**src/rtl/instruction_loader.sv**
```systemverilog
// instruction_loader: streams 16-bit words into a byte-wide instruction memory, high byte first
module instruction_loader #(
  parameter int ADDR_W = 8,
  parameter int CNT_W  = 8
) (
  input  logic              clk,
  input  logic              reset_n,
  input  logic              start,
  input  logic [ADDR_W-1:0] base_addr,
  input  logic [CNT_W-1:0]  word_count,
  input  logic              in_valid,
  input  logic [15:0]       in_data,
  output logic              in_ready,
  output logic              wr_en,
  output logic [ADDR_W-1:0] wr_addr,
  output logic [7:0]        wr_data,
  output logic              busy,
  output logic              done,
  output logic [CNT_W-1:0]  words_written
);
  typedef enum logic [2:0] {IDLE, ACCEPT, WR_HI, WR_LO, DONE} state_t;
  state_t state, state_nx;
  logic [ADDR_W-1:0] addr, last_addr;
  logic [CNT_W-1:0] remaining;
  logic [15:0] word;
  logic [7:0] last_data;
  always_ff @(posedge clk or negedge reset_n)
    if (!reset_n) state <= IDLE;
    else state <= state_nx;
  always_comb begin
    state_nx = state;
    case (state)
      IDLE:    if (start) state_nx = (word_count == '0) ? DONE : ACCEPT;
      ACCEPT:  if (in_valid) state_nx = WR_HI;
      WR_HI:   state_nx = WR_LO;
      WR_LO:   state_nx = (remaining == CNT_W'(1)) ? DONE : ACCEPT;
      DONE:    state_nx = IDLE;
      default: state_nx = IDLE;
    endcase
  end
  // Strobes decode straight from state so an async reset drops wr_en without a clock edge
  assign in_ready = state == ACCEPT;
  assign wr_en    = state == WR_HI || state == WR_LO;
  assign busy     = state != IDLE;
  assign done     = state == DONE;
  assign wr_addr  = state == WR_HI ? addr : state == WR_LO ? addr + ADDR_W'(1) : last_addr;
  assign wr_data  = state == WR_HI ? word[15:8] : state == WR_LO ? word[7:0] : last_data;
  always_ff @(posedge clk or negedge reset_n)
    if (!reset_n) begin
      addr          <= '0;
      remaining     <= '0;
      words_written <= '0;
      word          <= '0;
      last_addr     <= '0;
      last_data     <= '0;
    end else begin
      if (state == IDLE && start) begin
        addr          <= base_addr;
        remaining     <= word_count;
        words_written <= '0;
      end
      if (state == ACCEPT && in_valid) word <= in_data;
      if (state == WR_LO) begin
        addr          <= addr + ADDR_W'(2);
        remaining     <= remaining - CNT_W'(1);
        words_written <= words_written + CNT_W'(1);
      end
      if (wr_en) begin
        last_addr <= wr_addr;
        last_data <= wr_data;
      end
    end
endmodule

```
**config.mk**
```make
export PLATFORM = ihp-sg13g2
export DESIGN_NAME = instruction_loader
export DESIGN_NICKNAME = d
export VERILOG_FILES = /design/src/rtl/instruction_loader.sv
export SDC_FILE = /design/constraint.sdc
export NUM_CORES = 1
export LEC_CHECK = 0
export ABC_AREA = 1
export BUFFER_PORTS_ARGS = -buffer_cell sg13g2_buf_1
export CAP_MARGIN = 10
export CELL_PAD_IN_SITES_DETAIL_PLACEMENT = 0
export CELL_PAD_IN_SITES_GLOBAL_PLACEMENT = 1
export CORE_UTILIZATION = 43
export CTS_BUF_LIST = sg13g2_buf_16
export CTS_CLUSTER_DIAMETER = 150
export CTS_CLUSTER_SIZE = 4
export DETAILED_ROUTE_END_ITERATION = 8
export PLACE_DENSITY = 0.91
export SYNTH_ARGS = -nofsm -noshare
export SYNTH_HDL_FRONTEND = slang
export SYNTH_SLANG_ARGS = --single-unit
```
**constraint.sdc**
```tcl
create_clock -name clk -period 1.19 [get_ports clk]
set_input_delay 0.238 -clock clk [delete_from_list [all_inputs] [get_ports clk]]
set_output_delay 0.238 -clock clk [all_outputs]
set_load 0.01 [all_outputs]
```
==> flow_summary.rst, run 1 <==
.. list-table::
   :header-rows: 1

   * - Metric
     - Value
   * - Outcome
     - finished, violations left
   * - Violated checks
     - max-fanout violations, negative setup slack
   * - Path length in cells of the critical path
     - 8
   * - Fraction of the yosys area taken by sequential cells
     - 54.7%
   * - Top-level I/O count
     - 64
   * - Share of layout cells above drive strength 1
     - 22.2%
   * - Slowest cell delay on critical path
     - 0.19 ns
   * - Startpoint type of the worst setup path
     - flip-flop
   * - Number of design rule violations left after detail routing
     - 0
   * - # setup viols final
     - 21
   * - Placed wire-length estimate
     - 8840 um
   * - TritonCTS sink count
     - 59
   * - Tap cell instance count
     - 0
   * - Via density per instance
     - 6.10
   * - Launch point of the worst reg-to-reg path
     - state[2]$_DFFE_PN0P_
   * - Min setup slack post-route
     - -0.280 ns
   * - Largest net degree at the start of global routing
     - 17
   * - Worst vdd rail ir drop
     - 0.0101 V
   * - Mapped Cells
     - 331
   * - Minimum setup slack among reg-to-reg paths
     - -0.23 ns
   * - Number of endpoints with negative hold slack in the final report
     - 0
   * - # Max-Cap Violations
     - 0
   * - Endpoint of the lowest-slack register-to-register path
     - last_addr[3]$_DFFE_PN0P_
   * - CTS Root Cell
     - sg13g2_buf_16
   * - Arrival time worst endpoint
     - 1.23 ns
   * - Buffer levels on the longest clock path
     - 2
   * - Area of the mapped netlist
     - 0.00529 mm2
   * - Relative max-transition margin
     - 86.9%
   * - Cell-by-cell trace of the critical path
     - inv_2, nand2_2, nor2_2, inv_4, nor3_2, buf_2, a221oi_1, buf_2
   * - Overall die area
     - 0.0213 mm2
   * - Synthesized net count
     - 367
   * - Most prevalent standard cell on the critical path
     - sg13g2_buf_2
   * - Cell family contributing the most delay on the critical path
     - simple AND/OR/NAND/NOR gates
   * - Pins over their fanout limit
     - 1
   * - DIE WIDTH
     - 146 um
   * - Nets@finish
     - 556
   * - Synth warnings
     - 1
   * - Start point of the critical path
     - state[2]$_DFFE_PN0P_
   * - Slew at the pin with the worst max-slew slack
     - 0.329 ns
   * - Power per cell area
     - 1390 mW/mm2
   * - CTS Buf Count
     - 17
   * - Crit-path slowest cell
     - sg13g2_dfrbpq_2
   * - Critical Path Fanout Max
     - 6
   * - Post-Route Utilization
     - 67.1%
   * - Final worst clock skew
     - 0.00696 ns
   * - Tcrit/Tclk final
     - 124%
   * - Distinct cells, synth
     - 25
   * - Average wire per standard cell
     - 26.7 um
   * - Critical setup path kind
     - reg -> out
   * - Per-instance average area after synthesis
     - 16.0 um2
   * - Number of antenna-violating nets in the routed design
     - 0
   * - Critical path data required time
     - 0.95 ns
   * - DR vias
     - 3190
   * - Final antenna diode count
     - 0
   * - Number of cell rows
     - 28
   * - Clock transition at the register clock pins on the worst setup and hold paths after CTS
     - 0.02 ns
   * - Wirelength, routed
     - 14000 um
   * - RSZ-0062 raised after global routing
     - true
   * - Synth Register Bits
     - 59
   * - Via count of the first global-routing pass
     - 3054
   * - RePlAce Congestion
     - 0.500
   * - Hold WC Path Type
     - in -> reg
   * - Worst path bufs/invs
     - 4
   * - Die height
     - 146 um
   * - CTS tree
     - built
   * - Total of fill cells in the finished design
     - 538
   * - Leakage
     - 0.312 uW
   * - First-pass DRT Iterations
     - 5
   * - Type of destination of the critical path
     - output port
   * - GRT Overall Usage
     - 8.73%
   * - Critical path capture point
     - wr_addr[1]
   * - Starting utilization of the core area
     - 45.2%
   * - Number of antenna violations at the first check in global routing
     - 0
   * - Number of H-tree levels
     - 4
   * - Shortest period the worst path allows
     - 1.47 ns
   * - IO buf count
     - 63
   * - Achievable clock frequency
     - 0.680 GHz
   * - Worst reg-to-reg path cell count
     - 14
   * - Max Slew Vio Count
     - 0
   * - Power consumption
     - 10900 uW
   * - First-pass GRT wire length
     - 20600 um
   * - Clock latency of the later-clocked register in the worst-skew pair
     - 0.21 ns
   * - Standard cell core area
     - 0.0117 mm2
   * - Final global-route overflow total
     - 0
   * - First DRT Iteration DRCs
     - 226
   * - Synthesis-to-layout area growth
     - 48.3%
## power by group
part / internal, uW / switching, uW
Sequential: 3940 / 369
Clock: 2070 / 750
Combinational: 1780 / 2000
## routing by layer
| metal | global-route usage (%) | part of all wire, % | routed length (um) |
|---|---|---|---|
| Metal2 | 23.5 | 54 | 7540 |
| Metal3 | 12.2 | 39 | 5430 |
| Metal4 | 0.736 | 7.2 | 1010 |
| Metal5 | 0 | 0 | 0 |
## through the flow
stage / cell area, um2 / hold WS (ns) / setup TNS [ns] / setup WS, ns / instances
floorplan: 5290 / 0.274 / 0 / 0.0600 / 331
global placement: 6120 / 0.286 / 0 / 0.00806 / 443
detailed placement: 6120 / 0.289 / -0.158 / -0.0427 / 443
CTS: 7540 / 0.194 / -2.05 / -0.178 / 511
global route: 7840 / 0.192 / -4.81 / -0.322 / 523
finish: 7840 / 0.203 / -3.53 / -0.280 / 523
## synth_stat cells
cell | instances | area [um2]
sg13g2_o21ai_1 | 27 | 245
sg13g2_mux2_1 | 14 | 254
sg13g2_nand2_1 | 49 | 356
sg13g2_nor3_2 | 1 | 16.3
sg13g2_nor3_1 | 12 | 109
sg13g2_inv_2 | 2 | 14.5
sg13g2_and2_1 | 1 | 9.07
sg13g2_nor2_2 | 1 | 10.9
sg13g2_buf_2 | 4 | 36.3
sg13g2_nand4_1 | 2 | 21.8
sg13g2_a22oi_1 | 14 | 152
sg13g2_nand2_2 | 3 | 32.7
sg13g2_xnor2_1 | 2 | 29.0
sg13g2_nor4_1 | 4 | 43.5
sg13g2_buf_1 | 5 | 36.3
sg13g2_dfrbpq_1 | 59 | 2890
sg13g2_inv_1 | 35 | 191
sg13g2_a21oi_1 | 19 | 172
sg13g2_buf_4 | 1 | 14.5
sg13g2_nand2b_1 | 7 | 63.5
sg13g2_xor2_1 | 1 | 14.5
sg13g2_nand3_1 | 25 | 227
sg13g2_nor2b_1 | 3 | 27.2
sg13g2_a221oi_1 | 4 | 58.1
sg13g2_nor2_1 | 36 | 261
## registers in the layout, summed over array words and instances, names as in the netlist
register and count:
addr 8, state 3, last_addr 8, word 16, last_data 8, words_written 8, remaining 8
## placed cells by master (no fill, tap or decap)
master and n:
sg13g2_a21oi_2 2, sg13g2_buf_1 132, sg13g2_buf_2 32, sg13g2_a21oi_1 17
sg13g2_nand3_1 25, sg13g2_inv_1 32, sg13g2_a22oi_1 14, sg13g2_nor3_1 6
sg13g2_dfrbpq_1 54, sg13g2_xor2_1 1, sg13g2_and2_1 1, sg13g2_a221oi_1 4
sg13g2_xnor2_1 2, sg13g2_nor2_1 29, sg13g2_nor2_2 8, sg13g2_inv_2 7
sg13g2_nand2_2 17, sg13g2_buf_4 4, sg13g2_nand2b_1 7, sg13g2_nor2b_1 3
sg13g2_nor4_1 2, sg13g2_nand4_1 2, sg13g2_nor3_2 7, sg13g2_mux2_1 14
sg13g2_buf_8 9, sg13g2_buf_16 20, sg13g2_dfrbpq_2 5, sg13g2_nand2_1 35
sg13g2_o21ai_1 27, sg13g2_inv_4 3, sg13g2_nor4_2 2
## cell families (layout without fill, tap and decap cells)
family	after synthesis	after routing	synth area share, %
buf+inv	47	239	5.53
simple gates	144	144	22.3
xor+xnor	3	3	0.824
compound gates	64	64	11.9
flops	59	59	54.7
mux	14	14	4.81
## area by class of cell
| cell class | count | area [um2] | area share (%) |
|---|---|---|---|
| inverters | 37 | 230 | 2.94 |
| clock inverters | 5 | 27.2 | 0.347 |
| flip-flops and latches | 59 | 2900 | 37.0 |
| clock buffers | 17 | 771 | 9.84 |
| multi-input cells | 225 | 2260 | 28.8 |
| repair buffers | 180 | 1650 | 21.1 |
## worst min path at each step
stage | startpoint | to | slack [ns] | depth (start not counted)
2_1_floorplan | last_addr[7]$_DFFE_PN0P_ | last_addr[7]$_DFFE_PN0P_ | 0.27 | 2
3_3_place_gp | words_written[7]$_DFFE_PN0P_ | words_written[7]$_DFFE_PN0P_ | 0.29 | 1
3_5_place_dp | words_written[6]$_DFFE_PN0P_ | words_written[6]$_DFFE_PN0P_ | 0.29 | 2
4_1_cts | in_data[1] | word[1]$_DFFE_PN0P_ | 0.19 | 3
5_1_grt | in_data[1] | word[1]$_DFFE_PN0P_ | 0.19 | 3
6_report | in_data[1] | word[1]$_DFFE_PN0P_ | 0.20 | 3
## worst min-delay path: stages
cell	delay [ns]
sg13g2_buf_1	0.05
sg13g2_nor2_1	0.06
sg13g2_a21oi_1	0.03
## what timing repair did
action / in CTS / in global routing
endpoints found under the hold margin: 0 / 0
hold buffers: 0 / 0
resized for setup: 69 / 40
setup endpoints to repair: 18 / 37
setup buffers: 49 / 24
pin swaps: 21 / 20
No activity file was read; power rests on OpenSTA's default activity.
==> run 2: changes to the inputs <==
--- a/config.mk
+++ b/config.mk
@@ -10,12 +10,12 @@
 export CAP_MARGIN = 10
 export CELL_PAD_IN_SITES_DETAIL_PLACEMENT = 0
 export CELL_PAD_IN_SITES_GLOBAL_PLACEMENT = 1
-export CORE_UTILIZATION = 43
+export CORE_UTILIZATION = 30
 export CTS_BUF_LIST = sg13g2_buf_16
 export CTS_CLUSTER_DIAMETER = 150
 export CTS_CLUSTER_SIZE = 4
 export DETAILED_ROUTE_END_ITERATION = 8
-export PLACE_DENSITY = 0.91
+export PLACE_DENSITY = 0.69
 export SYNTH_ARGS = -nofsm -noshare
 export SYNTH_HDL_FRONTEND = slang
 export SYNTH_SLANG_ARGS = --single-unit
==> run 2 against run 1 <==
  * The run still ends with max-fanout violations, negative setup slack unresolved
  * First-iteration DRC count fell by 29%
  * Clock skew fell by 0.0029 ns
  * Flip-flop and latch count stayed put
  * Critical path depth up 2
  * Via count fell by 7.6%
==> flow_summary.rst, run 2 (same netlist as run 1, synthesis figures left out) <==
.. list-table::
   :header-rows: 1

   * - Metric
     - Value
   * - Largest net degree at the start of global routing
     - 17 (unchanged)
   * - CTS Root Cell
     - sg13g2_buf_16
   * - Minimum setup slack among reg-to-reg paths
     - -0.19 ns (+0.04 ns)
   * - Via count of the first global-routing pass
     - 3108 (+1.8%)
   * - First DRT Iteration DRCs
     - 161 (-29%)
   * - Endpoint of the lowest-slack register-to-register path
     - last_addr[4]$_DFFE_PN0P_
   * - Tcrit/Tclk final
     - 119% (-4.3 points)
   * - Crit-path slowest cell
     - sg13g2_dfrbpq_2
   * - Number of endpoints with negative hold slack in the final report
     - 0 (unchanged)
   * - Launch point of the worst reg-to-reg path
     - state[2]$_DFFE_PN0P_
   * - Worst vdd rail ir drop
     - 0.0217 V (+120%)
   * - Achievable clock frequency
     - 0.705 GHz (+3.6%)
   * - # setup viols final
     - 20 (-4.8%)
   * - Number of H-tree levels
     - 4 (unchanged)
   * - GRT Overall Usage
     - 6.60% (-2.1 points)
   * - Buffer levels on the longest clock path
     - 2 (unchanged)
   * - Critical Path Fanout Max
     - 7 (+1)
   * - Most common cell after layout, fill and taps aside
     - sg13g2_buf_1
   * - Amount of wire on Metal3 after detailed routing
     - 5360 um (-1.3%)
   * - Starting utilization of the core area
     - 31.2% (-14 points)
   * - Worst reg-to-reg path cell count
     - 15 (+1)
   * - # Max-Cap Violations
     - 0 (unchanged)
   * - Number of design rule violations left after detail routing
     - 0 (unchanged)
   * - Detailed-routed wire length on Metal4
     - 778 um (-23%)
   * - Violated checks
     - max-fanout violations, negative setup slack
   * - Startpoint type of the worst setup path
     - flip-flop
   * - Total of fill cells in the finished design
     - 1014 (+88%)
   * - Hold Path End
     - word[1]$_DFFE_PN0P_
   * - Clock transition at the register clock pins on the worst setup and hold paths after CTS
     - 0.02 ns (about the same)
   * - Leakage
     - 0.625 uW (+100%)
   * - Launch instance of the worst min-delay path
     - in_data[1]
   * - DIE WIDTH
     - 168 um (+15%)
   * - CTS Buf Count
     - 17 (unchanged)
   * - Hold WC Path Type
     - in -> reg
   * - CTS tree
     - built
   * - Type of destination of the critical path
     - output port
   * - Most prevalent standard cell on the critical path
     - sg13g2_buf_2
   * - Synthesis-to-layout area growth
     - 50.1%
   * - Top-level I/O count
     - 64 (unchanged)
   * - Number of antenna violations at the first check in global routing
     - 0 (unchanged)
   * - Critical path data required time
     - 0.95 ns (about the same)
   * - Slowest cell delay on critical path
     - 0.18 ns (about the same)
   * - Worst path bufs/invs
     - 5 (+1)
   * - Cell family contributing the most delay on the critical path
     - buffers and inverters
   * - Outcome
     - finished, violations left
   * - Share of layout cells above drive strength 1
     - 22.6% (+0.38 points)
   * - Cell-by-cell trace of the critical path
     - inv_2, nand2_2, buf_1, buf_2, nor2_2, buf_8, nor4_2, o21ai_1, a22oi_1, buf_2
   * - Final worst clock skew
     - 0.00410 ns (-0.00286 ns)
   * - Final antenna diode count
     - 0 (unchanged)
   * - Clock latency of the later-clocked register in the worst-skew pair
     - 0.21 ns (about the same)
   * - Most frequent cells in the layout
     - sg13g2_buf_1, sg13g2_dfrbpq_1, sg13g2_buf_2, sg13g2_nand2_1, sg13g2_inv_1
   * - Number of cell rows
     - 34 (+21%)
   * - First-pass DRT Iterations
     - 4 (-1)
   * - Number of instances on the worst hold path
     - 3 (unchanged)
   * - Critical setup path kind
     - reg -> out
   * - Register containing the most flip-flops in the final layout
     - word
   * - First-pass GRT wire length
     - 20800 um (+1.1%)
   * - Power per cell area
     - 1370 mW/mm2 (-1.2%)
   * - Min setup slack post-route
     - -0.228 ns (+0.0517 ns)
   * - Placed wire-length estimate
     - 9490 um (+7.3%)
   * - Overall die area
     - 0.0281 mm2 (+32%)
   * - Wirelength, routed
     - 13300 um (-5.2%)
   * - Metal2 layer wirelength in the final routing
     - 7110 um (-5.6%)
   * - Arrival time worst endpoint
     - 1.18 ns (-0.05 ns)
   * - DP Worst Slack
     - -0.0307 ns (+0.0120 ns)
   * - Tap cell instance count
     - 0 (unchanged)
   * - Shortest period the worst path allows
     - 1.42 ns (-0.0517 ns)
   * - Slew at the pin with the worst max-slew slack
     - 0.238 ns (-0.0913 ns)
   * - Number of flip-flops in the largest register
     - 16 (unchanged)
   * - Standard cell core area
     - 0.0170 mm2 (+45%)
   * - Path length in cells of the critical path
     - 10 (+2)
   * - Relative max-transition margin
     - 90.5% (+3.6 points)
   * - Via density per instance
     - 5.54 (-9.2%)
   * - Die height
     - 168 um (+15%)
   * - RSZ-0062 raised after global routing
     - true
   * - Final global-route overflow total
     - 0 (unchanged)
   * - Pins over their fanout limit
     - 1 (unchanged)
   * - Average wire per standard cell
     - 24.9 um (-6.8%)
   * - RePlAce Congestion
     - 0.479 (-4.1%)
   * - Nets@finish
     - 565 (+1.6%)
   * - Max Slew Vio Count
     - 0 (unchanged)
   * - Post-route setup TNS
     - -3.63 ns (-0.102 ns)
   * - Number of antenna-violating nets in the routed design
     - 0 (unchanged)
   * - TritonCTS sink count
     - 59 (unchanged)
   * - DR vias
     - 2947 (-7.6%)
   * - IO buf count
     - 63 (unchanged)
## run 2: power breakdown
group / internal (uW) / total (uW) / switching [uW]
logic: 1870 / 3810 / 1940
clock network: 2070 / 2810 / 743
registers: 3940 / 4280 / 341
## run 2: per-layer routing
metal	track usage (%)	vias to the layer above	share of wire, %
Metal1	-	1570	-
Metal2	17.6	1296	54
Metal3	9.62	81	40
Metal4	0.130	0	5.9
Metal5	0	-	0
## run 2: worst max path at each step
stage                  to  slack, ns                  from
2_1_floorplan  wr_addr[4]       0.06  state[2]$_DFFE_PN0P_
3_3_place_gp   wr_addr[7]      0.004  state[2]$_DFFE_PN0P_
3_5_place_dp   wr_addr[6]      -0.03   addr[3]$_DFFE_PN0P_
4_1_cts        wr_addr[6]      -0.19   addr[3]$_DFFE_PN0P_
5_1_grt        wr_addr[3]      -0.32  state[1]$_DFFE_PN0P_
6_report       wr_addr[3]      -0.23  state[2]$_DFFE_PN0P_
## run 2: through the flow
step | hold slack (ns) | area [um2] | total power (uW) | utilization [%] | cells
after floorplan | 0.274 | 5290 | 5890 | - | 331
after global placement | 0.285 | 6170 | 7010 | 36.4 | 446
after detailed placement | 0.295 | 6170 | 7070 | 36.4 | 446
after CTS | 0.187 | 7660 | 10600 | 45.2 | 526
after global routing | 0.195 | 7930 | 11500 | 46.7 | 532
final | 0.204 | 7930 | 10900 | 46.7 | 532
## run 2: layout make-up
cell class,instances,area [um2],share of cell area (%)
clock buffers,17,771,9.72
flip-flops and latches,59,2900,36.6
clock inverters,5,27.2,0.343
repair buffers,189,1750,22.1
multi-input cells,225,2240,28.3
inverters,37,238,3.00
## run 2: worst register-to-register path, stage by stage (launching register included)
cell and delay [ns]:
sg13g2_dfrbpq_2 0.18, sg13g2_inv_2 0.03, sg13g2_nand2_2 0.07, sg13g2_nor2_2 0.10, sg13g2_buf_2 0.11, sg13g2_buf_8 0.08, sg13g2_a21oi_2 0.07, sg13g2_buf_1 0.08
sg13g2_buf_1 0.07, sg13g2_buf_1 0.06, sg13g2_buf_1 0.06, sg13g2_buf_1 0.07, sg13g2_buf_1 0.06, sg13g2_buf_1 0.07, sg13g2_buf_1 0.07, sg13g2_o21ai_1 0.07
## run 2: repair_timing
| item | CTS | global route |
|---|---|---|
| resized for setup | 63 | 43 |
| hold buffers | 0 | 0 |
| pin swaps | 14 | 16 |
| setup buffers | 58 | 18 |
| endpoints found under the setup margin | 17 | 45 |
| gates cloned | 0 | 0 |
==> run 3: changes to the inputs <==
--- a/config.mk
+++ b/config.mk
@@ -16,6 +16,7 @@
 export CTS_CLUSTER_SIZE = 4
 export DETAILED_ROUTE_END_ITERATION = 8
 export PLACE_DENSITY = 0.69
+export SETUP_SLACK_MARGIN = 0.5
 export SYNTH_ARGS = -nofsm -noshare
 export SYNTH_HDL_FRONTEND = slang
 export SYNTH_SLANG_ARGS = --single-unit
==> run 3 against run 2 <==
  * The flow still finishes with violations (max-fanout violations, negative setup slack)
  * Global-route usage rose by 0.15 points
  * Clock power rose by 3%
  * Critical path depth rose by 6
  * First-iteration DRC count rose by 19%
  * Worst hold slack got worse by 0.0044 ns
  * Sequential share of layout area fell by 4.1 points
  * Total power rose by 12%
  * Register-to-register slack got worse by 0.13 ns
  * Count of clock-buffer cells in the layout did not move
  * Maximum frequency fell by 6.0%
  * Sequential power rose by 1%
  * Largest power group is now combinational cells
==> flow_summary.rst, run 3 (same netlist as run 1, synthesis figures left out) <==
.. list-table::
   :header-rows: 1

   * - Metric
     - Value
   * - Slew at the pin with the worst max-slew slack
     - 0.241 ns (+0.00319 ns)
   * - Overall die area
     - 0.0281 mm2 (unchanged)
   * - CTS Root Cell
     - sg13g2_buf_16
   * - Critical path data required time
     - 1.26 ns (+0.31 ns)
   * - Standard cell core area
     - 0.0170 mm2 (unchanged)
   * - Number of endpoints with negative hold slack in the final report
     - 0 (unchanged)
   * - Achievable clock frequency
     - 0.663 GHz (-6.0%)
   * - Synthesis-to-layout area growth
     - 69.9%
   * - Cell-by-cell trace of the critical path
     - nand2_2, buf_2, nor3_2, buf_1, buf_2, nor2_2, buf_1, buf_1, buf_1, buf_1, buf_1, buf_1, buf_1, buf_2, o21ai_1, a22oi_1
   * - Shortest period the worst path allows
     - 1.51 ns (+0.0904 ns)
   * - Most frequent cells in the layout
     - sg13g2_buf_1, sg13g2_dfrbpq_1, sg13g2_buf_2, sg13g2_inv_1, sg13g2_buf_8
   * - Register containing the most flip-flops in the final layout
     - word
   * - Via density per instance
     - 5.55 (+0.24%)
   * - Relative max-transition margin
     - 90.4% (-0.13 points)
   * - Die height
     - 168 um (unchanged)
   * - Tcrit/Tclk final
     - 127% (+7.6 points)
   * - Placed wire-length estimate
     - 9160 um (-3.5%)
   * - Clock transition at the register clock pins on the worst setup and hold paths after CTS
     - 0.02 ns (about the same)
   * - Crit-path slowest cell
     - sg13g2_dfrbpq_2
   * - TritonCTS sink count
     - 59 (unchanged)
   * - Top-level I/O count
     - 64 (unchanged)
   * - Number of cell rows
     - 34 (unchanged)
   * - First-pass DRT Iterations
     - 4 (unchanged)
   * - Final antenna diode count
     - 0 (unchanged)
   * - GRT Overall Usage
     - 6.75% (+0.15 points)
   * - Cell family contributing the most delay on the critical path
     - buffers and inverters
   * - Metal2 layer wirelength in the final routing
     - 8230 um (+16%)
   * - Final global-route overflow total
     - 0 (unchanged)
   * - Max Slew Vio Count
     - 0 (unchanged)
   * - # setup viols final
     - 25 (+25%)
   * - Arrival time worst endpoint
     - 1.58 ns (+0.40 ns)
   * - Type of destination of the critical path
     - flip-flop
   * - Placed insts
     - 431 (-3.4%)
   * - Tap cell instance count
     - 0 (unchanged)
   * - RePlAce Congestion
     - 0.505 (+5.5%)
   * - First-pass GRT wire length
     - 21500 um (+3.1%)
   * - Placed Area
     - 0.00614 mm2 (-0.50%)
   * - Starting utilization of the core area
     - 31.2% (unchanged)
   * - Min setup slack post-route
     - -0.319 ns (-0.0904 ns)
   * - Slowest cell delay on critical path
     - 0.20 ns (+0.02 ns)
   * - DIE WIDTH
     - 168 um (unchanged)
   * - Final worst clock skew
     - 0.00395 ns (-0.000152 ns)
   * - Total of fill cells in the finished design
     - 911 (-10%)
   * - RSZ-0062 raised after global routing
     - true
   * - Number of flip-flops in the largest register
     - 16 (unchanged)
   * - First DRT Iteration DRCs
     - 191 (+19%)
   * - # Max-Cap Violations
     - 0 (unchanged)
   * - Number of H-tree levels
     - 4 (unchanged)
   * - Count of placed standard cells in the final layout, fillers left out
     - 575 (+8.1%)
   * - Area of all placed cells without fillers
     - 0.00898 mm2 (+13%)
   * - Number of design rule violations left after detail routing
     - 0 (unchanged)
   * - Wirelength, routed
     - 14600 um (+10%)
   * - Via count of the first global-routing pass
     - 3171 (+2.0%)
   * - Startpoint type of the worst setup path
     - flip-flop
   * - IO buf count
     - 63 (unchanged)
   * - DR vias
     - 3193 (+8.3%)
   * - Post-route setup TNS
     - -4.41 ns (-0.775 ns)
   * - Most prevalent standard cell on the critical path
     - sg13g2_buf_1
   * - CTS tree
     - built
   * - Amount of wire on Metal3 after detailed routing
     - 5770 um (+7.6%)
   * - Share of layout cells above drive strength 1
     - 33.6% (+11 points)
   * - Nets@finish
     - 599 (+6.0%)
   * - Outcome
     - finished, violations left
   * - Power per cell area
     - 1360 mW/mm2 (-1.0%)
   * - Critical Path Fanout Max
     - 3 (-4)
   * - Power consumption
     - 12200 uW (+12%)
   * - Worst vdd rail ir drop
     - 0.0702 V (+220%)
   * - CTS Buf Count
     - 17 (unchanged)
   * - Detailed-routed wire length on Metal4
     - 623 um (-20%)
   * - Critical setup path kind
     - reg -> reg
   * - Most common cell after layout, fill and taps aside
     - sg13g2_buf_1
   * - Number of antenna violations at the first check in global routing
     - 0 (unchanged)
   * - Average wire per standard cell
     - 25.5 um (+2.2%)
   * - Leakage
     - 0.591 uW (-5.5%)
   * - Number of antenna-violating nets in the routed design
     - 0 (unchanged)
   * - Largest net degree at the start of global routing
     - 17 (unchanged)
   * - Violated checks
     - max-fanout violations, negative setup slack
   * - Buffer levels on the longest clock path
     - 2 (unchanged)
   * - Worst path bufs/invs
     - 11 (+6)
   * - Pins over their fanout limit
     - 1 (unchanged)
   * - Hold WC Path Type
     - in -> reg
   * - DR top layer
     - Metal5
   * - Clock latency of the later-clocked register in the worst-skew pair
     - 0.21 ns (about the same)
-- run 3: layout make-up --
type | instances | area [um2] | area share, %
clock buffers | 17 | 771 | 8.59
clock inverters | 14 | 76.2 | 0.848
inverters | 37 | 283 | 3.15
multi-input cells | 225 | 2360 | 26.3
flip-flops and latches | 59 | 2920 | 32.5
repair buffers | 223 | 2570 | 28.6
-- run 3: where the power goes --
part | total, uW | switching (uW) | internal (uW)
clock network | 2900 | 812 | 2090
logic | 4990 | 2290 | 2690
registers | 4330 | 376 | 3950
-- run 3: through the flow --
step / setup slack [ns] / hold slack, ns / utilization, %
2_1_floorplan: 0.120 / 0.275 / -
3_3_place_gp: 0.0146 / 0.283 / 36.2
3_5_place_dp: -0.0203 / 0.292 / 36.2
4_1_cts: -0.166 / 0.186 / 49.3
5_1_grt: -0.417 / 0.191 / 52.9
6_report: -0.319 / 0.199 / 52.9
-- run 3: worst paths after layout --
| check | startpoint | end | slack [ns] | cells after the start |
|---|---|---|---|---|
| max in group asynchronous | reset_n | remaining[1]$_DFFE_PN0P_ | 0.54 | 3 |
| min | in_data[1] | word[1]$_DFFE_PN0P_ | 0.20 | 3 |
| max | addr[2]$_DFFE_PN0P_ | addr[4]$_DFFE_PN0P_ | -0.32 | 16 |
| min in group asynchronous | reset_n | last_addr[0]$_DFFE_PN0P_ | 0.35 | 1 |
| min reg2reg | last_addr[3]$_DFFE_PN0P_ | last_addr[3]$_DFFE_PN0P_ | 0.30 | 2 |
| max reg2reg | addr[2]$_DFFE_PN0P_ | addr[4]$_DFFE_PN0P_ | -0.32 | 16 |
-- run 3: worst register-to-register path, delay by kind of cell (launching register included) --
| kind | cells | stage delay [ns] |
|---|---|---|
| flops | 1 | 0.20 |
| compound gates | 2 | 0.13 |
| simple gates | 3 | 0.21 |
| buf+inv | 11 | 0.84 |
-- run 3: repair_timing --
| action | in CTS | in global routing |
|---|---|---|
| setup buffers | 87 | 26 |
| hold buffers | 0 | 0 |
| setup endpoints to repair | 87 | 95 |
| resized for setup | 131 | 63 |
| pin swaps | 23 | 29 |
-- run 3: per-layer routing --
metal	vias up	track usage, %
Metal1	1653	-
Metal2	1448	17.5
Metal3	90	10.1
Metal4	2	0.324
Metal5	-	0
